==> src/rtl/color_palette_pkg.sv <==
// Shared constants, state type and channel helpers for the colour palette.
package color_palette_pkg;

  localparam int unsigned TABLE_DEPTH = 16;

  // 16-step hue wheel at 0xCC saturation, {ch2, ch1, ch0} = {R, G, B}.
  localparam logic [23:0] DEFAULT_PALETTE [TABLE_DEPTH] = '{
    24'h00CC00, 24'h4CCC00, 24'h99CC00, 24'hCCB200,
    24'hCC6600, 24'hCC1900, 24'hCC0033, 24'hCC007F,
    24'hCC00CC, 24'h7F00CC, 24'h3300CC, 24'h0019CC,
    24'h0066CC, 24'h00B2CC, 24'h00CC99, 24'h00CC4C
  };

  typedef enum logic {
    RELOAD = 1'b0,
    IDLE   = 1'b1
  } palette_state_t;

  function automatic logic [7:0] table_channel(input int unsigned entry,
                                               input int unsigned addr_width,
                                               input int unsigned k);
    logic [3:0]  idx;
    logic [23:0] word;
    idx  = 4'((entry * TABLE_DEPTH) >> addr_width);
    word = DEFAULT_PALETTE[idx];
    return word[(k % 3) * 8 +: 8];
  endfunction

  // Callers zero-extend the channel, so a shift at or past its width yields 0.
  function automatic logic [31:0] dim_channel(input logic [31:0]   value,
                                              input int unsigned shift);
    return (shift >= 32) ? 32'd0 : (value >> shift);
  endfunction

endpackage

==> src/rtl/color_palette_rotator.sv <==
// Palette rotation: a free-running period divider that steps the index offset.
module palette_rotator #(
  parameter int unsigned ADDR_WIDTH    = 4,
  parameter int unsigned ROT_DIV_WIDTH = 16
) (
  input  logic                     clk,
  input  logic                     reset,
  input  logic                     rot_en,
  input  logic [ROT_DIV_WIDTH-1:0] rot_div,
  output logic [ADDR_WIDTH-1:0]    rot_offset
);

  logic [ROT_DIV_WIDTH-1:0] divider_q, divider_d;
  logic [ADDR_WIDTH-1:0]    offset_q, offset_d;

  always_comb begin
    // NOTE: every signal assigned here gets a default first, so no path can infer a latch.
    divider_d = divider_q;
    offset_d  = offset_q;
    if (rot_en) begin
      if (divider_q == rot_div) begin
        divider_d = '0;
        offset_d  = offset_q + 1'b1;
      end else begin
        // A divider already past a shrunken rot_div wraps through zero.
        divider_d = divider_q + 1'b1;
      end
    end
  end

  always_ff @(posedge clk) begin
    // NOTE: flops use non-blocking assignment so all of them sample pre-edge values.
    if (reset) begin
      divider_q <= '0;
      offset_q  <= '0;
    end else begin
      divider_q <= divider_d;
      offset_q  <= offset_d;
    end
  end

  assign rot_offset = offset_q;

endmodule

==> src/rtl/color_palette.sv <==
// Rotating, dimmable colour palette with a 2-stage read pipeline.
// COLOR_PALETTE_WRITE_EN selects a writable RAM reloaded from defaults; otherwise a constant ROM.
module color_palette
  import color_palette_pkg::*;
#(
  parameter int unsigned COLOR_WIDTH   = 8,
  parameter int unsigned CHANNELS      = 3,
  parameter int unsigned ADDR_WIDTH    = 4,
  parameter int unsigned DIM_WIDTH     = 2,
  parameter int unsigned ROT_DIV_WIDTH = 16
) (
  input  logic                            clk,
  input  logic                            reset,
  input  logic                            rd_req,
  input  logic [ADDR_WIDTH-1:0]           rd_addr,
  input  logic [DIM_WIDTH-1:0]            dimmer,
  output logic                            rd_valid,
  output logic [CHANNELS*COLOR_WIDTH-1:0] rd_data,
  input  logic                            wr_en,
  input  logic [ADDR_WIDTH-1:0]           wr_addr,
  input  logic [CHANNELS*COLOR_WIDTH-1:0] wr_data,
  input  logic                            rot_en,
  input  logic [ROT_DIV_WIDTH-1:0]        rot_div,
  output logic [ADDR_WIDTH-1:0]           rot_offset,
  output logic                            busy
);

  localparam int unsigned DATA_W = CHANNELS * COLOR_WIDTH;
  localparam int unsigned DEPTH  = 1 << ADDR_WIDTH;

  function automatic logic [DATA_W-1:0] default_entry(input int unsigned entry);
    logic [DATA_W-1:0] word;
    logic [31:0]       chan;
    word = '0;
    for (int unsigned k = 0; k < CHANNELS; k++) begin
      chan = {24'd0, table_channel(entry, ADDR_WIDTH, k)};
      // MSB-align the 8-bit table channel: zero-pad or drop LSBs.
      chan = (COLOR_WIDTH >= 8) ? (chan << (COLOR_WIDTH - 8)) : (chan >> (8 - COLOR_WIDTH));
      word[k*COLOR_WIDTH +: COLOR_WIDTH] = chan[COLOR_WIDTH-1:0];
    end
    return word;
  endfunction

  logic [DATA_W-1:0] default_mem [DEPTH];
  for (genvar i = 0; i < DEPTH; i++) begin : g_default
    assign default_mem[i] = default_entry(i);
  end

  palette_rotator #(
    .ADDR_WIDTH   (ADDR_WIDTH),
    .ROT_DIV_WIDTH(ROT_DIV_WIDTH)
  ) u_rotator (
    .clk       (clk),
    .reset     (reset),
    .rot_en    (rot_en),
    .rot_div   (rot_div),
    .rot_offset(rot_offset)
  );

  logic [ADDR_WIDTH-1:0] ea;
  logic [DATA_W-1:0]     rd_word;

  assign ea = rd_addr + rot_offset;

`ifdef COLOR_PALETTE_WRITE_EN
  palette_state_t        state_q, state_d;
  logic [ADDR_WIDTH-1:0] ptr_q, ptr_d;
  logic                  mem_we;
  logic [ADDR_WIDTH-1:0] mem_waddr;
  logic [DATA_W-1:0]     mem_wdata;
  logic [DATA_W-1:0]     ram [DEPTH];

  always_comb begin
    state_d   = state_q;
    ptr_d     = ptr_q;
    mem_we    = 1'b0;
    mem_waddr = wr_addr;
    mem_wdata = wr_data;
    if (state_q == RELOAD) begin
      mem_we    = 1'b1;
      mem_waddr = ptr_q;
      mem_wdata = default_mem[ptr_q];
      ptr_d     = ptr_q + 1'b1;
      if (ptr_q == ADDR_WIDTH'(DEPTH - 1)) state_d = IDLE;
    end else if (wr_en) begin
      mem_we = 1'b1;
    end
  end

  always_ff @(posedge clk) begin
    if (reset) begin
      state_q <= RELOAD;
      ptr_q   <= '0;
    end else begin
      state_q <= state_d;
      ptr_q   <= ptr_d;
    end
  end

  // NOTE: the palette array has no reset; the RELOAD sweep initialises every entry.
  always_ff @(posedge clk) begin
    if (mem_we) ram[mem_waddr] <= mem_wdata;
  end

  // Asynchronous read sampled at the same edge as a write gives read-first behaviour.
  assign rd_word = ram[ea];
  assign busy    = (state_q == RELOAD);
`else
  logic unused_wr;
  assign unused_wr = ^{wr_en, wr_addr, wr_data};
  assign rd_word   = default_mem[ea];
  assign busy      = 1'b0;
`endif

  logic                 s1_valid_q, s1_valid_d;
  logic [DATA_W-1:0]    s1_data_q, s1_data_d;
  logic [DIM_WIDTH-1:0] s1_dim_q, s1_dim_d;
  logic                 rd_valid_q, rd_valid_d;
  logic [DATA_W-1:0]    rd_data_q, rd_data_d;

  always_comb begin
    s1_valid_d = rd_req & ~busy;
    s1_data_d  = s1_data_q;
    s1_dim_d   = s1_dim_q;
    if (s1_valid_d) begin
      s1_data_d = rd_word;
      s1_dim_d  = dimmer;
    end
    rd_valid_d = s1_valid_q;
    rd_data_d  = rd_data_q;
    if (s1_valid_q) begin
      for (int unsigned k = 0; k < CHANNELS; k++) begin
        rd_data_d[k*COLOR_WIDTH +: COLOR_WIDTH] = COLOR_WIDTH'(
          dim_channel(32'(s1_data_q[k*COLOR_WIDTH +: COLOR_WIDTH]), 2 * 32'(s1_dim_q)));
      end
    end
  end

  always_ff @(posedge clk) begin
    if (reset) begin
      s1_valid_q <= 1'b0;
      s1_data_q  <= '0;
      s1_dim_q   <= '0;
      rd_valid_q <= 1'b0;
      rd_data_q  <= '0;
    end else begin
      s1_valid_q <= s1_valid_d;
      s1_data_q  <= s1_data_d;
      s1_dim_q   <= s1_dim_d;
      rd_valid_q <= rd_valid_d;
      rd_data_q  <= rd_data_d;
    end
  end

  assign rd_valid = rd_valid_q;
  assign rd_data  = rd_data_q;

endmodule

==> config.mk <==
export PLATFORM = ihp-sg13g2
export DESIGN_NAME = color_palette
export DESIGN_NICKNAME = d
export VERILOG_FILES = /design/src/rtl/color_palette_pkg.sv /design/src/rtl/color_palette_rotator.sv /design/src/rtl/color_palette.sv
export SDC_FILE = /design/constraint.sdc
export NUM_CORES = 1
export LEC_CHECK = 0
export ABC_AREA = 1
export BUFFER_PORTS_ARGS = -buffer_cell sg13g2_buf_2
export CAP_MARGIN = 25
export CORE_MARGIN = 20
export CORE_UTILIZATION = 45
export DETAILED_ROUTE_END_ITERATION = 10
export GPL_TIMING_DRIVEN = 0
export PLACE_DENSITY = 0.84
export SLEW_MARGIN = 0
export SYNTH_ARGS = -nofsm -noshare
export SYNTH_HDL_FRONTEND = slang
export SYNTH_SLANG_ARGS = --single-unit
==> constraint.sdc <==
create_clock -name clk -period 1.5 [get_ports clk]
set_clock_uncertainty 0.1 [all_clocks]
set_input_delay 0.3 -clock clk [delete_from_list [all_inputs] [get_ports clk]]
set_output_delay 0.3 -clock clk [all_outputs]
set_load 0.02 [all_outputs]
=== Yosys cells after proc, flatten, opt, wreduce, memory -nomap -nowiden ===
Memories as Yosys holds them, arrays and structs flattened. A register that Yosys moved wholly into a read port is not among the register bits.
Index checks and enable logic that the tools add are counted.
W data, S select, Z words.

* Register bits: 48
* ROM bits: 384
* Input bits: 55
* Output and inout bits: 30
* Memories kept: 1

{| class="wikitable"
|+ Memory list
! memory !! depth !! width !! read ports !! clocked after memory_dff !! write ports !! line !! RTL
|-
| (name not given) || 16 || 24 || 1 || 1 || 0 || color_palette.sv:111 || <nowiki>assign rd_word = default_mem[ea];</nowiki>
|}

* Add/sub/neg operators: 3
* Equality and inequality tests: 1
* Shifts and indexed selects: 3
* Muxes and demuxes: 1
* Bitwise operators: 1
* Reductions and logical operators: 1

{| class="wikitable"
|+ Operators by type and width
! operator !! count
|-
| $shr A8 B3 Y8 || 3
|-
| $add A16 B1 Y16 const B || 1
|-
| $eq A16 B16 Y1 || 1
|-
| $mux W16 || 1
|-
| $not A4 Y5 || 1
|-
| $add A4 B1 Y4 const B || 1
|-
| $add A4 B4 Y4 || 1
|-
| $reduce_and A2 Y1 || 1
|}

=== Logic depth before layout (Yosys ltp) ===
Gate-level depths: netlist of run 1.

* Depth after elaboration: 2
* Depth in mapped cells: 13
* Depth with buffers taken out: 13

=== Cells and area by module ===
A second synthesis of run 1 with hierarchy kept.

* Cells, all modules: 394
* Area, all modules: 6,090.6 um2

{| class="wikitable"
|+ By module, submodules not included
! module !! times used !! cells an instance !! area each (um2) !! sequential area each (um2)
|-
| color_palette || 1 || 265 || 4,082.1 || 2,155.5
|-
| palette_rotator || 1 || 129 || 2,008.5 || 979.8
|}

=== Worst setup path before layout of run 1 ===
Ideal clock, no wire load.

* Path type: register to register
* Start point: register u_rotator.offset_q[1] (netlist: u_rotator.rot_offset[1])
* End point: register s1_data_q[22]
* Data arrival time: 1.293 ns
* Data required time: 1.274 ns
* Path slack: -0.019 ns
* Cell stages (with the launch flop): 12
* Path buffers: 0
* Cells stage by stage: dfrbpq_1 > xor2_1 > nand2_1 > o21ai_1 > nand2_2 > nand2_2 > xor2_1 > inv_4 > nor2_2 > inv_2 > o21ai_1 > a21oi_1

* Cells in the longest elaborated chain, start to end: 2

{| class="wikitable"
|+ Ends and longest elaborated chain
! what !! line !! RTL
|-
| start: declaration || color_palette_rotator.sv:14 || <nowiki>logic [ADDR_WIDTH-1:0] offset_q, offset_d;</nowiki>
|-
| start signal: assignment || color_palette_rotator.sv:38 || <nowiki>offset_q <= offset_d;</nowiki>
|-
| $add A4 B4 Y4 || color_palette.sv:63 || <nowiki>assign ea = rd_addr + rot_offset;</nowiki>
|-
| $not A4 Y5 (not written as such) || color_palette.sv:111 ||
|-
| end: declaration || color_palette.sv:116 || <nowiki>logic [DATA_W-1:0] s1_data_q, s1_data_d;</nowiki>
|}

No other way between the ends.
A chain may end at the register's enable or synchronous reset.

=== Worst setup path after layout of run 1 ===
* Start point: register u_rotator.divider_q[2]
* End point: register u_rotator.divider_q[14]

* Cells in the longest elaborated chain, start to end: 2
* Elaborated cells on any way between the ends: 3
* Those cells by class: add/sub: 1; eq/ne: 1; mux: 1

{| class="wikitable"
|+ Ends and longest elaborated chain
! what !! line !! RTL
|-
| start: declaration || color_palette_rotator.sv:13 || <nowiki>logic [ROT_DIV_WIDTH-1:0] divider_q, divider_d;</nowiki>
|-
| start signal: assignment || color_palette_rotator.sv:37 || <nowiki>divider_q <= divider_d;</nowiki>
|-
| $add A16 B1 Y16 or $eq A16 B16 Y1 (tied branches) || color_palette_rotator.sv:26, color_palette_rotator.sv:21 ||
|-
| $mux W16 (*) || color_palette_rotator.sv:21 || <nowiki>if (divider_q == rot_div) begin</nowiki>
|}

Every way passes the cells marked *; elsewhere a longest branch is shown, timed or not.

==> results of run 1 <==
## repair_timing
action	in CTS	in global routing
setup buffers	26	13
endpoints found under the setup margin	28	28
pin swaps	10	19
gates resized for setup	9	33
## cell type report
| type | count | area share, % |
|---|---|---|
| buffer | 14 | 1.31 |
| sequential | 64 | 40.1 |
| inverter | 36 | 2.86 |
| tie | 65 | 6.00 |
| multi-input combinational | 276 | 33.2 |
| timing repair buffer | 105 | 11.5 |
| clock buffer | 17 | 4.98 |
## logic make-up (layout without fill, tap and decap cells)
family / count (synthesis) / count (layout) / share of synthesized area, %
XOR/XNOR: 23 / 23 / 5.57
AND/OR/NAND/NOR: 156 / 156 / 21.5
buffers and inverters: 50 / 172 / 5.12
AO/OA/AOI/OAI: 95 / 95 / 14.6
multiplexers: 2 / 2 / 0.606
other: 2 / 65 / 0.242
flip-flops: 64 / 64 / 52.4
## through the flow
step,cells,setup TNS [ns],worst slack (ns),power (mW)
2_1_floorplan,455,-0.0107,-0.0107,2.60
3_3_place_gp,508,-4.45,-0.248,2.68
3_5_place_dp,524,-6.94,-0.350,2.71
4_1_cts,567,-0.00933,-0.00933,3.99
5_1_grt,577,-0.717,-0.104,4.11
6_report,577,-0.0431,-0.0220,3.98
## flip-flops by register name, summed over array words and instances (netlist names)
| register | count |
|---|---|
| rd_data | 24 |
| s1_data_q | 16 |
| u_rotator.divider_q | 16 |
| u_rotator.rot_offset | 4 |
| s1_dim_q | 2 |
| rd_valid | 1 |
| rd_valid_d | 1 |
## placed cells by master, fill, tap and decap left out
cell type  count
inv_4          1
xnor2_1       13
inv_8          1
tiehi         64
and3_1         1
tielo          1
o21ai_1       32
nor4_2         1
buf_8         18
nor3_2         8
dfrbpq_2       9
a21oi_1       55
mux2_1         2
nand2_2        9
nand3_1       12
inv_1         28
nand4_1        3
nand2_1       47
nor2b_1        3
nor2b_2        1
buf_1         54
nor2_2         5
a22oi_1        7
a21oi_2        1
dfrbpq_1      55
inv_2          6
nor2_1        45
nand2b_1       6
nor3_1        13
buf_2         63
buf_4          1
xor2_1        10
nand3b_1       2
## worst reg2reg max path, delay by kind of cell, from the launching register on
family | cells | stage delay [ns]
buf+inv | 3 | 0.28
flops | 1 | 0.21
simple gates | 7 | 0.83
## worst paths after layout
check / endpoint / startpoint / depth (start not counted) / slack (ns)
max: u_rotator.divider_q[14]$_SDFFE_PP0P_ / u_rotator.divider_q[2]$_SDFFE_PP0P_ / 10 / -0.02
min: rd_data[6]$_SDFFE_PP0P_ / reset / 2 / 0.08
max reg2reg: u_rotator.divider_q[14]$_SDFFE_PP0P_ / u_rotator.divider_q[2]$_SDFFE_PP0P_ / 10 / -0.02
min reg2reg: rd_data[7]$_SDFFE_PP0P_ / rd_data[7]$_SDFFE_PP0P_ / 2 / 0.20
## metal layers
metal	GRT usage, %	share of wire, %
Metal5	0	0.28
Metal4	0.191	8.0
Metal3	10.7	40
Metal2	20.2	52
## power by group
part | internal (mW) | total [mW] | switching (mW)
Combinational | 0.109 | 0.303 | 0.194
Clock | 0.801 | 1.26 | 0.461
Sequential | 2.39 | 2.42 | 0.0307
==> flow_metrics.py, run 1 <==
metrics = {
    "floorplan": {
        "core_area_mm2": 0.0126,
        "die-area_mm2": 0.0241,
        "nWellTaps": 0,
        "start_util_pct": 47.4,
        "die_w_um": 155,
        "rows": 29,
        "io_pins": 85,
        "dieHeight_um": 155,
    },
    "outcome": {
        "violations": "max-fanout violations, negative setup slack",
        "status": "finished with violations",
    },
    "timing": {
        "finalHoldViolations": 0,
        "maxSlewViolCount": 0,
        "finalCritPeriodShare_pct": 101,
        "min_period_ns": 1.52,
        "relSlewSlack_pct": 89.6,
        "hold_ws_ns": 0.0764,
        "finalSetupViolCount": 2,
        "setup_ws_ns": -0.0220,
        "tightestPinTransition_ns": 0.260,
        "rsz0062_at_grt": "true",
        "max_freq_mhz": 657,
        "drv_fanout": 1,
    },
    "logic_synthesis": {
        "ys_types": 26,
        "synth_most_common_cell": "dfrbpq_1",
        "yosys-top-cells-area": "dfrbpq_1, a21oi_1, nand2_1, nor2_1, o21ai_1",
        "synth_common_cells": "dfrbpq_1, a21oi_1, nand2_1, nor2_1, inv_1",
        "yosys.area.top_type": "dfrbpq_1",
        "syn_area_per_cell_um2": 15.3,
        "synthesis.area_mm2": 0.00599,
        "synth_cells": 392,
        "ys_seq_area_share_pct": 52.4,
        "synth_ff_type": "dfrbpq_1",
        "synth_top_area_share_pct": 52.4,
        "ys_ff_latch": 64,
        "yosys_warnings": 1,
    },
    "clock_network": {
        "numCtsBuffers": 17,
        "holdBufCountCts": 0,
        "clock-root-buffer": "buf_4",
        "clk_path_buf_depth": 2,
        "clk_pin_slew_worst_paths_ns": 0.03,
        "cts.sinks": 64,
        "clock_latency_ns": 0.33,
        "htreeDepth": 4,
        "cts_tree": "built",
    },
    "grt": {
        "grt_usage_pct": 7.45,
        "grt_pass1_vias": 3199,
        "grt_max_degree": 17,
        "grt_pass1_wl_um": 20200,
        "grt-ovfl-total": 0,
        "antenna_found_initial": 0,
    },
    "setup_path": {
        "setup.worst_path.class": "flip-flop to flip-flop",
        "crit_chain": "inv_4 > nor3_2 > nand4_1 > nor3_2 > buf_1 > nand4_1 > nor3_2 > buf_2 > nor2_2 > nor2_1",
        "cp_common_cell": "nor3_2",
        "crit_buf_inv": 3,
        "start_kind": "flip-flop",
        "cp_top_family": "simple AND/OR/NAND/NOR gates",
        "slowest_delay_ns": 0.21,
        "required_ns": 1.61,
        "cp_data_arrival_time_ns": 1.63,
        "critPathCaptureType": "flip-flop",
        "cp_max_fo": 3,
        "crit_slowest_cell": "dfrbpq_2",
    },
    "cells_and_area": {
        "syn_to_final_growth_pct": 31.3,
        "design_area_mm2": 0.00787,
        "num-fill-cells": 678,
        "final_nets": 634,
        "seqCellArea_mm2": 0.00315,
        "diodes": 0,
        "utilization_pct": 62.3,
        "multi_input_area_mm2": 0.00261,
        "drive_gt1_share_pct": 21.5,
    },
    "drt": {
        "wirelength_um": 13400,
        "route.metal4.wl_um": 1080,
        "routed_via_density": 5.70,
        "routedWlPerCell_um": 23.2,
        "drt_iter0_drc": 286,
        "drtPass1Iterations": 5,
        "vias": 3288,
        "wl_metal3_um": 5330,
        "metal2Wirelength_um": 6940,
        "ant_nets": 0,
        "drc": 0,
    },
    "pwr": {
        "p_leak_nw": 336,
        "ir_drop_uv": 10900,
        "power_density_mw_per_mm2": 506,
    },
    "placed_design": {
        "place_congestion": 0.503,
        "dp_hpwl_um": 10000,
        "io_buffers": 53,
        "dpl_cell_area_mm2": 0.00704,
    },
    "worst_hold_path": {
        "min_path_type": "primary input to flip-flop",
    },
    "job": {
        "maxCapViolations": 0,
    },
}
No activity file was read; power rests on OpenSTA's default activity.
==> inputs of run 2 (changes only) <==
Settings changed: HOLD_SLACK_MARGIN set to 0.12.
==> run 2 against run 1 <==
  * The flow still finishes with violations (max-fanout violations, negative setup slack)
  * First-iteration DRC count grew 20%
  * Clock-buffer cell count is the same
  * Via count grew 0.76%
  * Power grew 0.27%
  * Non-clock buffer count grew 4
  * Global-route usage is the same
  * Fmax is essentially flat
  * Setup slack gained 0.0014 ns
  * Sequential share of layout area shrank 0.33 points
  * Sequential cell count is the same
  * Worst hold slack gained 0.070 ns
  * Register-to-register slack is essentially flat
  * Critical path type unchanged
  * Critical endpoint unchanged
  * Largest power group unchanged
  * Highest routed layer unchanged
==> flow_metrics.py, run 2 (same netlist as run 1, synthesis figures left out) <==
metrics = {
    "cells_and_area": {
        "diodes": 0,
        "num-fill-cells": 668,
        "final_nets": 638,
        "mostFrequentLayoutCells": "tiehi, buf_2, a21oi_1, dfrbpq_1, buf_1",
        "drive_gt1_share_pct": 21.3,
        "syn_to_final_growth_pct": 32.4,
        "layout.cells.non_filler": 581,
        "largest_reg_flops": 24,
        "final_common_cell": "tiehi",
    },
    "setup_path": {
        "start_kind": "flip-flop",
        "setup.worst_path.class": "flip-flop to flip-flop",
        "required_ns": 1.61,
        "regToRegStartpoint": "u_rotator.divider_q[2]$_SDFFE_PP0P_",
        "cp_max_fo": 3,
        "critPathCaptureType": "flip-flop",
        "cp_data_arrival_time_ns": 1.63,
        "startpoint": "u_rotator.divider_q[2]$_SDFFE_PP0P_",
    },
    "floorplan": {
        "io_pins": 85,
        "die-area_mm2": 0.0241,
        "die_w_um": 155,
        "start_util_pct": 47.4,
        "dieHeight_um": 155,
        "nWellTaps": 0,
        "rows": 29,
        "core_area_mm2": 0.0126,
    },
    "timing": {
        "finalSetupViolCount": 2,
        "rsz0062_at_grt": "true",
        "fin_tns_setup_ns": -0.0404,
        "finalHoldViolations": 0,
        "relSlewSlack_pct": 88.8,
        "setup_ws_ns": -0.0206,
        "maxSlewViolCount": 0,
        "hold_ws_ns": 0.146,
        "min_period_ns": 1.52,
        "max_freq_mhz": 658,
        "drv_fanout": 1,
        "finalCritPeriodShare_pct": 101,
        "tightestPinTransition_ns": 0.280,
    },
    "drt": {
        "drt_iter0_drc": 342,
        "ant_nets": 0,
        "wirelength_um": 13400,
        "drc": 0,
        "vias": 3313,
        "routed_via_density": 5.70,
        "routedWlPerCell_um": 23.0,
        "drtPass1Iterations": 4,
    },
    "placed_design": {
        "dp_hpwl_um": 10000,
        "io_buffers": 53,
        "placed_cells": 524,
        "place_ws_ns": -0.350,
        "place_congestion": 0.503,
    },
    "grt": {
        "grt_max_degree": 17,
        "grt_pass1_vias": 3214,
        "grt-ovfl-total": 0,
        "grt_usage_pct": 7.45,
        "grt_pass1_wl_um": 20200,
        "antenna_found_initial": 0,
    },
    "outcome": {
        "violations": "max-fanout violations, negative setup slack",
        "status": "finished with violations",
    },
    "clock_network": {
        "clk_pin_slew_worst_paths_ns": 0.03,
        "cts_tree": "built",
        "clock-root-buffer": "buf_4",
        "clk_path_buf_depth": 2,
        "htreeDepth": 4,
        "numCtsBuffers": 17,
        "clock_latency_ns": 0.33,
        "cts.sinks": 64,
    },
    "pwr": {
        "ir_drop_uv": 10900,
        "p_leak_nw": 334,
        "power_density_mw_per_mm2": 504,
        "power_mw": 3.99,
    },
    "job": {
        "maxCapViolations": 0,
    },
    "worst_hold_path": {
        "min_path_type": "primary input to flip-flop",
        "hold_path.startpoint": "rot_en",
    },
}
run 2: cell count changes in the layout (fill, tap and decap cells not counted), sizes merged:
| cell | change |
|---|---|
| dlygate4sd3 | +4 |
run 2: cell type report:
type                       instances  area, um2  share of cell area [%]
multi-input combinational        276       2610                    33.0
tie                               65        472                    5.95
buffer                            14        103                    1.30
timing repair buffer             109        973                    12.3
inverter                          36        225                    2.84
sequential                        64       3150                    39.7
clock buffer                      17        392                    4.94
run 2: critical path, stage by stage, from the launching register on:
cell and delay [ns]:
dfrbpq_2 0.21, inv_4 0.03, nor3_2 0.10, nand4_1 0.19, nor3_2 0.12, buf_1 0.11
nand4_1 0.15, nor3_2 0.17, buf_2 0.13, nor2_2 0.03, nor2_1 0.06
run 2: routing by layer:
layer | track usage, % | wire (um) | vias to the layer above
Metal5 | 0 | 10 | -
Metal4 | 0.191 | 954 | 4
Metal3 | 10.6 | 5380 | 174
Metal2 | 20.2 | 7050 | 1464
Metal1 | - | - | 1671
run 2: path summary, 6_finish.rpt:
| check | endpoint | slack, ns | depth (start not counted) |
|---|---|---|---|
| worst max-delay path | u_rotator.divider_q[14]$_SDFFE_PP0P_ | -0.02 | 10 |
| worst min-delay path | u_rotator.divider_q[0]$_SDFFE_PP0P_ | 0.15 | 3 |
| worst max register to register | u_rotator.divider_q[14]$_SDFFE_PP0P_ | -0.02 | 10 |
| worst min register to register | rd_data[0]$_SDFFE_PP0P_ | 0.21 | 2 |
run 2: what timing repair did:
| action | CTS | global route |
|---|---|---|
| gates resized for setup | 9 | 33 |
| endpoints found under the hold margin | 4 | 0 |
| endpoints found under the setup margin | 28 | 28 |
| pin swaps | 10 | 19 |
| setup buffers | 26 | 13 |
| hold buffers | 4 | 0 |
run 2: through the flow:
stage / utilization [%] / area (um2)
after floorplan: - / 6450
after global placement: 54.9 / 6930
after detailed placement: 55.8 / 7040
after CTS: 61.3 / 7740
after global routing: 62.8 / 7930
final: 62.8 / 7930
run 2: report_power, final:
part	internal [mW]	switching [mW]
clock	0.802	0.465
sequential	2.39	0.0308
combinational	0.115	0.194
==> inputs of run 3 (changes only) <==
Settings changed: CELL_PAD_IN_SITES_DETAIL_PLACEMENT set to 1, CELL_PAD_IN_SITES_GLOBAL_PLACEMENT set to 1, PLACE_DENSITY 0.84 to 0.95.
Clock period 1.5 ns to 1.9 ns, I/O delays scaled along.
==> run 3 against run 2 <==
  * The flow finishes with violations (max-fanout violations)
  * Fmax down 13%
  * Sequential power down 21%
  * Clock power down 21%
  * Core utilization down 3.4 points
  * Highest routed layer is now Metal4
  * Largest cell class unchanged
==> flow_metrics.py, run 3 (same netlist as run 1, synthesis figures left out) <==
metrics = {
    "setup_path": {
        "cp_max_fo": 8,
        "r2r_cells": 12,
        "rrSetupSlack_ns": 0.16,
        "setup.worst_path.class": "flip-flop to flip-flop",
        "reg2reg_to": "u_rotator.divider_q[11]$_SDFFE_PP0P_",
        "regToRegStartpoint": "u_rotator.divider_q[1]$_SDFFE_PP0P_",
        "cp_data_arrival_time_ns": 1.85,
        "start_kind": "flip-flop",
        "critPathCaptureType": "flip-flop",
        "required_ns": 2.01,
    },
    "grt": {
        "grt_pass1_wl_um": 21900,
        "grt_pass1_vias": 3273,
        "grt_usage_pct": 8.21,
        "grt-ovfl-total": 0,
        "antenna_found_initial": 0,
        "grt_max_degree": 17,
    },
    "cells_and_area": {
        "layout.cells.non_filler": 545,
        "diodes": 0,
        "mostFrequentLayoutCells": "dfrbpq_1, tiehi, a21oi_1",
        "seqCellArea_mm2": 0.00314,
        "largest_reg_flops": 24,
        "multi_input_area_mm2": 0.00255,
        "final_nets": 602,
        "drive_gt1_share_pct": 16.0,
        "num-fill-cells": 891,
        "syn_to_final_growth_pct": 25.3,
    },
    "timing": {
        "setup_ws_ns": 0.157,
        "tightestPinTransition_ns": 0.346,
        "hold_ws_ns": 0.153,
        "max_freq_mhz": 574,
        "drv_fanout": 1,
        "finalCritPeriodShare_pct": 91.7,
        "finalHoldViolations": 0,
        "min_period_ns": 1.74,
        "fin_tns_setup_ns": 0,
        "maxSlewViolCount": 0,
        "relSlewSlack_pct": 86.2,
        "finalSetupViolCount": 0,
    },
    "placed_design": {
        "dp_hpwl_um": 11500,
        "io_buffers": 53,
        "placed_cells": 524,
        "place_congestion": 0.511,
        "place_ws_ns": -0.106,
    },
    "floorplan": {
        "core_area_mm2": 0.0126,
        "nWellTaps": 0,
        "die_w_um": 155,
        "start_util_pct": 47.4,
        "die-area_mm2": 0.0241,
        "dieHeight_um": 155,
        "rows": 29,
        "io_pins": 85,
    },
    "clock_network": {
        "clk_pin_slew_worst_paths_ns": 0.03,
        "cts.sinks": 64,
        "clock_latency_ns": 0.33,
        "clock-root-buffer": "buf_4",
        "numCtsBuffers": 17,
        "clk_path_buf_depth": 2,
        "holdBufCountCts": 0,
        "htreeDepth": 4,
        "cts_tree": "built",
    },
    "drt": {
        "route.metal4.wl_um": 882,
        "metal2Wirelength_um": 8040,
        "ant_nets": 0,
        "routed_via_density": 5.76,
        "wl_metal3_um": 5790,
        "vias": 3139,
        "drt_iter0_drc": 155,
        "drc": 0,
        "drtPass1Iterations": 4,
        "routedWlPerCell_um": 27.0,
        "wirelength_um": 14700,
    },
    "pwr": {
        "power_mw": 3.14,
        "p_leak_nw": 293,
        "ir_drop_uv": 3210,
        "power_density_mw_per_mm2": 419,
    },
    "job": {
        "maxCapViolations": 0,
    },
    "worst_hold_path": {
        "hold_path_end": "rd_data[6]$_SDFFE_PP0P_",
        "hold_path_depth": 2,
        "hold_path.startpoint": "reset",
        "min_path_type": "primary input to flip-flop",
    },
    "outcome": {
        "violations": "max-fanout violations",
        "status": "finished with violations",
    },
}
run 3: changes by cell type in the layout (fill, tap and decap cells not counted), moves of 5 or more:
cell and delta:
dfrbpq_1 +9, dfrbpq_2 -9, buf_2 -9, inv_1 +5, buf_1 -23
run 3: worst max-delay path by stage:
stage                                         startpoint                              endpoint  slack [ns]  cells past startpoint
CTS                  u_rotator.divider_q[1]$_SDFFE_PP0P_  u_rotator.divider_q[11]$_SDFFE_PP0P_        0.02                     12
detailed placement                           rot_div[11]  u_rotator.divider_q[11]$_SDFFE_PP0P_       -0.11                     12
global route        u_rotator.rot_offset[1]$_SDFFE_PP0P_            s1_data_q[11]$_SDFFE_PP0P_      -0.008                      9
finish               u_rotator.divider_q[1]$_SDFFE_PP0P_  u_rotator.divider_q[11]$_SDFFE_PP0P_        0.16                     12
global placement                              rd_addr[1]            s1_data_q[22]$_SDFFE_PP0P_        0.04                     12
floorplan                                     rd_addr[1]            s1_data_q[22]$_SDFFE_PP0P_        0.31                     11
run 3: timing repair:
item	4_1_cts	5_1_grt
setup endpoints to repair	0	10
setup buffers	0	4
gates resized for setup	0	3
run 3: cell type report:
cell class                 count  share of cell area [%]
inverter                      36                    2.73
clock buffer                  17                    5.22
buffer                        14                    1.35
timing repair buffer          73                    8.68
sequential                    64                    41.8
tie                           65                    6.29
multi-input combinational    276                    33.9
run 3: power by group:
group	total [mW]	internal (mW)	switching (mW)
sequential	1.91	1.88	0.0265
clock	1.00	0.633	0.371
combinational	0.232	0.0783	0.154
total	3.14	2.59	0.551
run 3: worst max-delay path, cell delays in order, from the launching register on:
cell and delay [ns]:
dfrbpq_1 0.22, inv_1 0.07, nand2b_1 0.06, a21oi_1 0.08
nand3_1 0.13, nor4_2 0.19, nand2_2 0.11, inv_1 0.10
nor2_1 0.10, inv_1 0.10, buf_1 0.13, buf_2 0.15
nor3_1 0.07
run 3: through the flow:
step | cell area [um2] | util [%]
3_5_place_dp | 7040 | 55.8
2_1_floorplan | 6450 | -
3_3_place_gp | 6930 | 54.9
5_1_grt | 7500 | 59.4
6_report | 7500 | 59.4
4_1_cts | 7440 | 58.9
run 3: layer usage:
metal	vias to the layer above	GRT usage (%)	share of wire, %
Metal1	1599	-	-
Metal2	1435	21.8	55
Metal3	105	11.8	39
Metal4	0	0.459	6.0
Metal5	-	0	0
